$ cat config.mk
export PLATFORM = asap7
export DESIGN_NAME = of_flow_pipe_ctrl
export DESIGN_NICKNAME = d
export VERILOG_FILES = /design/src/rtl/of_flow_pipe_ctrl.sv
export SDC_FILE = /design/constraint.sdc
export NUM_CORES = 1
export LEC_CHECK = 0
export ABC_AREA = 0
export CORE_ASPECT_RATIO = 0.5
export CORE_UTILIZATION = 25
export CORNER = BC
export CTS_BUF_LIST = BUFx16f_ASAP7_75t_R
export CTS_CLUSTER_DIAMETER = 50
export CTS_CLUSTER_SIZE = 8
export DETAILED_ROUTE_END_ITERATION = 8
export DONT_BUFFER_PORTS = 1
export SYNTH_ARGS = -nofsm -noshare
export SYNTH_HDL_FRONTEND = slang
export SYNTH_SLANG_ARGS = --single-unit
export TNS_END_PERCENT = 50
$ cat constraint.sdc
# times in ps, capacitances in fF
create_clock -name clk -period 370 [get_ports clk]
set_clock_uncertainty 20 [all_clocks]
set_input_delay 37 -clock clk [delete_from_list [all_inputs] [get_ports clk]]
set_output_delay 37 -clock clk [all_outputs]
set_load 2 [all_outputs]
$ cat src/rtl/of_flow_pipe_ctrl.sv
// Sequencer for the fixed-latency optical-flow velocity datapath: handshake in, tag pipeline, freeze-on-stall, flush at EOF.
// Optional stall_cycles counter is enabled by defining OF_FLOW_CTRL_STALL_CNT_EN.
module of_flow_pipe_ctrl #(
    parameter int PIPE_LATENCY = 142,
    parameter int FRAME_WIDTH  = 640,
    parameter int FRAME_HEIGHT = 480,
    parameter int CNT_WIDTH    = 16
) (
    input  logic        clk,
    input  logic        rst,
    input  logic        start,
    input  logic        in_valid,
    output logic        in_ready,
    output logic        pipe_en,
    output logic        out_valid,
    input  logic        out_ready,
    output logic        out_sof,
    output logic        out_eol,
    output logic        out_eof,
    output logic        busy,
    output logic        frame_done
`ifdef OF_FLOW_CTRL_STALL_CNT_EN
    ,
    output logic [31:0] stall_cycles
`endif
);

    localparam int OCC_W = $clog2(PIPE_LATENCY + 1);

    typedef enum logic [1:0] {IDLE, RUN, FLUSH} state_t;

    state_t                         state;
    logic [PIPE_LATENCY-1:0]        tag_valid;
    logic [PIPE_LATENCY-1:0][2:0]   tag_flags;   // {sof, eol, eof}
    logic [CNT_WIDTH-1:0]           x;
    logic [CNT_WIDTH-1:0]           y;
    logic [OCC_W-1:0]               occupancy;
    logic [OCC_W-1:0]               occ_next;
    logic                           stall;
    logic                           accept;
    logic                           consume;
    logic                           at_sof;
    logic                           at_eol;
    logic                           at_eof;

    assign out_valid = tag_valid[PIPE_LATENCY-1];
    assign stall     = out_valid & ~out_ready;
    assign in_ready  = (state == RUN) & ~stall;
    assign accept    = in_valid & in_ready;
    assign pipe_en   = accept | ((state == FLUSH) & ~stall);
    assign consume   = out_valid & out_ready;
    assign busy      = (state != IDLE);

    assign at_sof = (x == '0) && (y == '0);
    assign at_eol = (x == CNT_WIDTH'(FRAME_WIDTH - 1));
    assign at_eof = at_eol && (y == CNT_WIDTH'(FRAME_HEIGHT - 1));

    assign out_sof = out_valid & tag_flags[PIPE_LATENCY-1][2];
    assign out_eol = out_valid & tag_flags[PIPE_LATENCY-1][1];
    assign out_eof = out_valid & tag_flags[PIPE_LATENCY-1][0];

    // NOTE: always_comb gives every output a default first so no latch is inferred.
    always_comb begin
        occ_next = occupancy;
        if (accept && !consume)
            occ_next = occupancy + OCC_W'(1);
        else if (!accept && consume)
            occ_next = occupancy - OCC_W'(1);
    end

    // NOTE: sequential state uses non-blocking assignments so every register samples pre-edge values.
    always_ff @(posedge clk) begin
        if (rst) begin
            state      <= IDLE;
            tag_valid  <= '0;
            occupancy  <= '0;
            x          <= '0;
            y          <= '0;
            frame_done <= 1'b0;
        end else begin
            frame_done <= 1'b0;
            occupancy  <= occ_next;

            // A consume without a shift must retire the last tag so it is presented once.
            if (pipe_en)
                tag_valid <= {tag_valid[PIPE_LATENCY-2:0], accept};
            else if (consume)
                tag_valid[PIPE_LATENCY-1] <= 1'b0;

            case (state)
                IDLE: begin
                    if (start) begin
                        state <= RUN;
                        x     <= '0;
                        y     <= '0;
                    end
                end
                RUN: begin
                    if (accept) begin
                        if (at_eof) begin
                            x     <= '0;
                            y     <= '0;
                            state <= FLUSH;
                        end else if (at_eol) begin
                            x <= '0;
                            y <= y + CNT_WIDTH'(1);
                        end else begin
                            x <= x + CNT_WIDTH'(1);
                        end
                    end
                end
                FLUSH: begin
                    if (occ_next == '0) begin
                        state      <= IDLE;
                        frame_done <= 1'b1;
                    end
                end
                default: state <= IDLE;
            endcase
        end
    end

    // NOTE: the flag array has no reset; flags are only observed through the reset valid bits.
    always_ff @(posedge clk) begin
        if (pipe_en)
            tag_flags <= {tag_flags[PIPE_LATENCY-2:0], {at_sof, at_eol, at_eof}};
    end

`ifdef OF_FLOW_CTRL_STALL_CNT_EN
    always_ff @(posedge clk) begin
        if (rst)
            stall_cycles <= '0;
        else if (state == IDLE && start)
            stall_cycles <= '0;
        else if (stall && busy && stall_cycles != 32'hFFFF_FFFF)
            stall_cycles <= stall_cycles + 32'd1;
    end
`endif

endmodule

==> metrics.yaml, run 1 <==
antenna_cells: 0
grt.total_usage_pct: 3.493
start_util_pct: 25.14
yosysMostFrequentCell: "DFFHQNx1"
ys_warn_count: 1
grt_overflow: 0
ctsRootBufferMaster: "BUFx16f"
start_kind: "flip-flop"
required_ps: 313
drc: 0
critical_path_class: "reg2out"
syn_area_per_cell_um2: 0.1474
cap_violations: 0
ys_seq_elements: 611
cts_tree: "done"
clock.fmax_mhz: 2804
synth_commonest_cells: "DFFHQNx1 (611), AND2x2 (441), AOI21x1 (427)"
crit_fanout: 41
hold_viol_final: 0
cts_buffer_depth: 3
synth_top_area_share_pct: 53.64
whs_endpoint: "y[6]"
avgRoutedWirePerCell_um: 1.654
layout.cells.non_filler: 2529
drtPass1Iterations: 4
grt_max_degree: 115
dp_cells: 2416
async_flop_share_pct: 0
place_congestion: 0.5062
ir_worst_vdd_v: 0.006164
syn-instance-count: 2253
grt_pass1_wl_um: 7349
cp-end-kind: "output port"
portBuffers: 0
period_share_pct: 96.38
clkSlewWorstSetupHoldPaths_ps: 7
status: "finished clean"
synth_area_leaders: "DFFHQNx1 (54%), AOI21x1 (15%), AND2x2 (12%)"
fin_nets: 2241
cp_data_arrival_time_ps: 300
hold_class: "in2reg"
tightest_slew_ps: 196.6
rr_endpoint: "tag_flags[141]"
yosys_most_used_dff: "DFFHQNx1"
hp-start: "rst"
reg2reg_setup_slack_ps: 54
ys_types: 28
syn_nets: 2258
r2r_cells: 6
drive_gt1_share_pct: 34.30
leakage_nw: 250.1
max_slew_margin_pct: 38.56
whs_path_depth: 5
dieArea_um2: 1487
p_per_area_nw_per_um2: 17290
rsz0062_at_grt: "no"
coreArea_um2: 1321
report.final.slew_viol_count: 0
grt_pass1_vias: 16740
via_per_inst: 6.620
setup_tns_ps: 0
die_y_um: 27.78
htree_levels: 3
r2r_start: "state[1]"
finalWirelength_um: 4184
cts_sinks: 611
drt_iter0_markers: 393
yosysSeqAreaShare_pct: 53.64
final_antenna_net_count: 0
clkLatencyLatePin_ps: 68
synthToLayoutAreaGrowth_pct: 9.806
setup_viol: 0
fin_crit_ps: 356.6
place_hpwl_um: 2405
cts_buffers: 86
syn_area_um2: 332.2
fp.dieW_um: 53.55
synth.largest_area_cell: "DFFHQNx1"
placementRows: 95
vias: 16740
io_pins: 13
-- layout by cell type (no fill, tap or decap), types with 19 or more instances in the layout --
master    netlist  layout
INVx1         159     158
NAND2x1       162     162
OA211x2       147     147
AND3x1         23      23
DFFHQNx1      611     610
AND2x2        441     441
BUFx2         150      19
OR3x1          19      19
BUFx16f         0      87
AOI21x1       427     427
-- registers in the layout, indices dropped and copies added, names as in the netlist --
register and cells:
frame_done 1, occupancy 8, state 2, tag_flags 426, tag_valid 142, x 16
y 16
-- per-layer routing --
metal,track usage [%],vias up,part of all wire (%),routed length (µm)
M1,-,7296,-,-
M2,8.317,9005,46,1906
M3,6.738,306,46,1934
M4,1.033,135,4.9,204
M5,1.008,0,3.3,139
M6,0,0,0,0
M7,0,-,0,0
-- through the flow --
step | hold slack, ps | area [µm²] | total power, mW | setup slack [ps] | util (%)
floorplan | 14.64 | 332.2 | 3.060 | 91.81 | -
global placement | 15.14 | 333.4 | 3.072 | 68.19 | 25.23
detailed placement | 15.31 | 333.4 | 3.074 | 68.72 | 25.23
CTS | 0.2954 | 364.7 | 6.360 | 7.820 | 27.60
global route | 6.822 | 364.7 | 6.468 | 0.08768 | 27.60
finish | 6.609 | 364.7 | 6.308 | 13.39 | 27.60
-- report_power, final --
group          total, mW  internal [mW]  switching (mW)
logic              0.309          0.134           0.175
clock network       3.29           2.15            1.13
registers           2.71           2.65          0.0641
-- worst max-delay path by stage --
stage / slack (ps) / cells past startpoint / from / end
after floorplan: 92 / 8 / y[0] / y[15]
after global placement: 68 / 6 / state[0] / tag_valid[20]
after detailed placement: 69 / 6 / state[0] / tag_valid[123]
after CTS: 8 / 5 / state[1] / pipe_en
after global routing: 0.09 / 5 / state[1] / pipe_en
final: 13 / 5 / state[1] / pipe_en
-- repair_timing --
item / 4_1_cts / 5_1_grt
hold endpoints to repair: 34 / 0
setup buffers: 0 / 0
hold buffers: 19 / 0
endpoints found under the setup margin: 1 / 1
resized for setup: 1 / 1
-- layout make-up --
class,instances,area (µm²)
Multi-Input combinational cell,1329,135.8
Sequential cell,611,178.2
Clock inverter,7,2.012
Timing Repair Buffer,48,5.438
Tap cell,287,8.369
Inverter,160,7.086
Clock buffer,87,27.91
Fill cell,5203,956.6
-- logic make-up after synthesis --
| logic type | share of synthesized area (%) |
|---|---|
| flops | 53.64 |
| xor+xnor | 0.8208 |
| compound gates | 21.35 |
| buf+inv | 5.500 |
| simple gates | 18.69 |
-- critical path: stages, from the launching register on --
cell and delay [ps]:
DFFHQNx1 39, INVx1 23, OR3x1 37, AO21x2 36, INVx6 28, BUFx10 39
Note: power is estimated with default switching activity, not from simulation.
==> run 2: changes to the inputs <==
--- a/config.mk
+++ b/config.mk
@@ -7,6 +7,7 @@
 export LEC_CHECK = 0
 export ABC_AREA = 0
 export CORE_ASPECT_RATIO = 0.5
+export CORE_MARGIN = 1
 export CORE_UTILIZATION = 25
 export CORNER = BC
 export CTS_BUF_LIST = BUFx16f_ASAP7_75t_R
==> constraint.sdc (replaced) <==
# times in ps, capacitances in fF
create_clock -name clk -period 450 [get_ports clk]
set_clock_uncertainty 20 [all_clocks]
set_input_delay 45 -clock clk [delete_from_list [all_inputs] [get_ports clk]]
set_output_delay 45 -clock clk [all_outputs]
set_load 2 [all_outputs]
==> run 2 against run 1 <==
  * Critical path type unchanged
  * Die area did not move
  * Utilization barely moved
  * Highest routed layer unchanged
  * Wire length fell by 2.4%
  * Flip-flop and latch count did not move
  * Register-to-register slack improved by 2 ps
  * Sequential power fell by 18%
==> metrics.yaml, run 2 (synthesis results as in run 1) <==
hold_class: "in2reg"
fin_nets: 2227
grt_pass1_wl_um: 7258
via_per_inst: 6.607
ctsResizeCount: 0
top_register: "tag_flags"
biggestRegsByFlops: "tag_flags (426), tag_valid (142)"
layout.cells.non_filler: 2515
fin_area_um2: 364.7
vias: 16620
p_per_area_nw_per_um2: 14330
required_ps: 385
dieArea_um2: 1487
tightest_slew_ps: 243.3
htree_levels: 3
setup_viol: 0
grt_overflow: 0
sw_frac_of_total_pct: 22.06
rsz0062_at_grt: "no"
switchingPower_mw: 1.153
max_slew_margin_pct: 23.97
place_area_um2: 333.1
status: "finished clean"
slowest_stage: "DFFHQNx1"
antenna_cells: 0
grt_pass1_vias: 16640
fp.dieW_um: 53.55
largest_register_ffs: 426
ctsRootBufferMaster: "BUFx16f"
cp-end-kind: "output port"
path_cells: "INVx1, OR3x1, AO21x2, INVx6, BUFx6f"
synthToLayoutAreaGrowth_pct: 9.797
critical_path_class: "reg2out"
clkSlewWorstSetupHoldPaths_ps: 8
leakage_nw: 249.8
hold_viol_final: 0
coreArea_um2: 1321
start_kind: "flip-flop"
setup_tns_ps: 0
report.final.slew_viol_count: 0
cap_violations: 0
p_seq_share_pct: 42.7
cts_tree: "done"
io_pins: 13
layout_common_cells: "DFFHQNx1 (611), AND2x2 (441), AOI21x1 (427)"
crit_fanout: 56
fin_crit_ps: 411.4
cts_sinks: 611
period_share_pct: 91.42
cp_data_arrival_time_ps: 346
grt.total_usage_pct: 3.441
drc: 0
ir_worst_vdd_v: 0.005829
max_stage_delay_ps: 57
finalWirelength_um: 4082
cts_buffer_depth: 3
die_y_um: 27.78
dp_slack_ps: 111.7
place_congestion: 0.5038
dp_cells: 2409
p_clk_share_pct: 52.5
whs_ps: 6.989
grt_max_degree: 151
placementRows: 95
cts_buffers: 86
intPower_mw: 4.073
power_frac_comb_pct: 4.9
drive_gt1_share_pct: 33.84
avgRoutedWirePerCell_um: 1.623
place_hpwl_um: 2258
drtPass1Iterations: 4
final_antenna_net_count: 0
mostFrequentLayoutCell: "DFFHQNx1"
start_util_pct: 25.14
finalWorstSetupSlack_ps: 38.61
portBuffers: 0
clkLatencyLatePin_ps: 69
clock.fmax_mhz: 2431
drt_iter0_markers: 511
run 2: changes by cell type in the layout (fill, tap and decap cells not counted), moves of 2 or more:
| cell | delta |
|---|---|
| CKINVDCx12 | -2 |
| BUFx3 | -8 |
| BUFx2 | -7 |
| CKINVDCx16 | +3 |
| INVx8 | -2 |
run 2: power by group through the flow:
stage / registers [mW] / clock network, mW / logic [mW]
global route: 2.23 / 2.86 / 0.269
global placement: 2.28 / 0 / 0.249
finish: 2.23 / 2.74 / 0.253
detailed placement: 2.28 / 0 / 0.251
CTS: 2.23 / 2.78 / 0.256
floorplan: 2.27 / 0 / 0.247
run 2: layout make-up:
class	instances	area [µm²]
fillers	5236	956.7
flip-flops and latches	611	178.2
multi-input cells	1329	135.8
clock buffers	87	27.91
well taps	287	8.369
inverters	160	7.086
repair buffers	34	4.607
clock inverters	7	2.829
run 2: critical path: cells and delay by family, from the launching register on:
kind | cells | cell delay [ps]
flops | 1 | 57
compound gates | 1 | 41
buf+inv | 3 | 106
simple gates | 1 | 38
run 2: path summary, 6_finish.rpt:
kind                  from        endpoint  slack, ps  depth (start not counted)
max               state[1]         pipe_en         39                          5
min                    rst            y[1]          7                          5
max reg2reg       state[1]  tag_flags[172]         56                          6
min reg2reg  tag_flags[19]   tag_flags[22]          7                          1
run 2: stage by stage:
step	util [%]	power, mW
after floorplan	-	2.516
after global placement	25.21	2.526
after detailed placement	25.21	2.528
after CTS	27.60	5.266
after global routing	27.60	5.362
final	27.60	5.226
run 2: routing by layer:
metal  share of wire (%)  track usage, %  wire (µm)  vias to the layer above
M7                     0               0          0                        -
M6                     0               0          0                        0
M5                   3.4           1.008        140                        0
M4                   4.8           1.123        196                      132
M3                    46           6.518       1865                      322
M2                    46           8.222       1879                     8894
M1                     -               -          -                     7268
run 2: repair_timing:
item / in CTS / in global routing
endpoints found under the hold margin: 33 / 0
setup buffers: 0 / 0
hold buffers: 12 / 0
==> run 3: changes to the inputs <==
--- a/config.mk
+++ b/config.mk
@@ -11,10 +11,11 @@
 export CORE_UTILIZATION = 25
 export CORNER = BC
 export CTS_BUF_LIST = BUFx16f_ASAP7_75t_R
-export CTS_CLUSTER_DIAMETER = 50
+export CTS_CLUSTER_DIAMETER = 5
 export CTS_CLUSTER_SIZE = 8
 export DETAILED_ROUTE_END_ITERATION = 8
 export DONT_BUFFER_PORTS = 1
+export PLACE_DENSITY = 0.49
 export SYNTH_ARGS = -nofsm -noshare
 export SYNTH_HDL_FRONTEND = slang
 export SYNTH_SLANG_ARGS = --single-unit
==> constraint.sdc (replaced) <==
# times in ps, capacitances in fF
create_clock -name clk -period 450 [get_ports clk]
set_clock_uncertainty 20 [all_clocks]
set_input_delay 0 -clock clk [delete_from_list [all_inputs] [get_ports clk]]
set_output_delay 0 -clock clk [all_outputs]
set_load 2 [all_outputs]
==> run 3 against run 2 <==
  * The flow now finishes with violations (max-slew violations)
  * Clock power increased by 4%
  * First-iteration DRC count decreased by 24%
  * Design area increased by 1.3%
  * Non-clock buffer count increased by 49
  * Wire length increased by 5.2%
  * Clock-buffer cell count increased by 6
  * Maximum frequency increased by 2.9%
  * Utilization increased by 0.37 points
  * Sequential power about the same
  * Critical path type is now reg2reg
  * Critical endpoint is now tag_flags[87]
  * Largest power group unchanged
  * Highest routed layer unchanged
==> metrics.yaml, run 3 (synthesis results as in run 1) <==
final_antenna_net_count: 0
start_kind: "flip-flop"
vias: 16810
dieArea_um2: 1487
period_share_pct: 88.86
drive_gt1_share_pct: 35.39
critical_path_class: "reg2reg"
grt_overflow: 0
max_slew_margin_pct: -5.358
hold_viol_final: 0
violations: "max-slew violations"
start_util_pct: 25.14
cp-end-kind: "flip-flop"
ctsRootBufferMaster: "BUFx16f"
fin_crit_ps: 399.9
rsz0062_at_grt: "no"
setup_tns_ps: 0
fin_nets: 2280
p_clk_share_pct: 53.3
coreArea_um2: 1321
setup_viol: 0
biggestRegsByFlops: "tag_flags (426), tag_valid (142)"
clkSlewWorstSetupHoldPaths_ps: 7
via_per_inst: 6.498
slowest_stage: "DFFHQNx1"
cts_sinks: 611
r2r_cells: 6
path_cells: "INVx1, OR3x1, AO21x2, BUFx6f, AND2x2, AOI21x1"
clock.fmax_mhz: 2501
highest_layer: "M5"
place_hpwl_um: 2352
routed-wl-m4_um: 228
fin_util_pct: 27.97
clkLatencyLatePin_ps: 71
p_seq_share_pct: 41.7
cts_buffers: 90
hold_class: "reg2reg"
max_stage_delay_ps: 57
crit_buf_inv: 2
worst-path-stages: 6
mostFrequentLayoutCell: "DFFHQNx1"
drtPass1Iterations: 4
tightest_slew_ps: 337.1
finalWirelength_um: 4296
crit_fanout: 163
reg2reg_setup_slack_ps: 50
io_pins: 13
synthToLayoutAreaGrowth_pct: 11.26
grt_pass1_wl_um: 7587
total_power_mw: 5.346
grt_pass1_vias: 17130
portBuffers: 0
finalWorstSetupSlack_ps: 50.11
power_frac_comb_pct: 4.9
place_congestion: 0.5123
grt_max_degree: 164
dp_cells: 2427
top_register: "tag_flags"
ir_worst_vdd_v: 0.004470
die_y_um: 27.78
antenna_cells: 0
fp.dieW_um: 53.55
layout.cells.non_filler: 2587
status: "finished, violations left"
fin_area_um2: 369.6
report.final.slew_viol_count: 67
largest_register_ffs: 426
avgRoutedWirePerCell_um: 1.661
cts_tree: "done"
crit_family: "simple AND/OR/NAND/NOR gates"
grt.total_usage_pct: 3.672
placementRows: 95
htree_levels: 3
layout_common_cells: "DFFHQNx1 (611), AND2x2 (441), AOI21x1 (427)"
intPower_mw: 4.186
leakage_nw: 254.2
whs_ps: 8.385
whs_path_depth: 1
place_area_um2: 334.4
cap_violations: 0
required_ps: 483
drt_iter0_markers: 387
wl_m2_um: 2013
p_per_area_nw_per_um2: 14460
drc: 0
dp_slack_ps: 113.5
cts_buffer_depth: 3
switchingPower_mw: 1.160
cp_data_arrival_time_ps: 433
dr_wl_m3_um: 1902
cts_setup_buffers: 0
sw_frac_of_total_pct: 21.70
## run 3: final cells by class
class / instances / area, µm²
fill: 5475 / 951.8
sequential: 611 / 178.2
clock inverter: 24 / 2.231
tap: 287 / 8.369
multi-input combinational: 1329 / 135.8
inverter: 160 / 7.086
timing repair buffer: 83 / 8.150
clock buffer: 93 / 29.83
## run 3: metal layers
| metal | GRT usage [%] | vias up |
|---|---|---|
| M1 | - | 7393 |
| M2 | 8.678 | 8983 |
| M3 | 6.810 | 286 |
| M4 | 1.478 | 149 |
| M5 | 1.092 | 0 |
| M6 | 0 | 0 |
| M7 | 0 | - |
## run 3: final timing paths
path                                startpoint             end
worst max-delay path                  state[1]   tag_flags[87]
worst min-delay path            tag_flags[143]  tag_flags[146]
worst max register to register        state[1]   tag_flags[87]
worst min register to register  tag_flags[143]  tag_flags[146]
## run 3: repair_timing
action / 4_1_cts / 5_1_grt
hold endpoints to repair: 101 / 0
resized for setup: 0 / 0
hold buffers: 43 / 0
## run 3: power groups by stage
stage	Combinational [mW]	Sequential, mW	Clock [mW]
floorplan	0.247	2.27	0
global route	0.280	2.23	2.98
CTS	0.266	2.23	2.90
detailed placement	0.257	2.28	0
global placement	0.255	2.28	0
finish	0.263	2.23	2.85
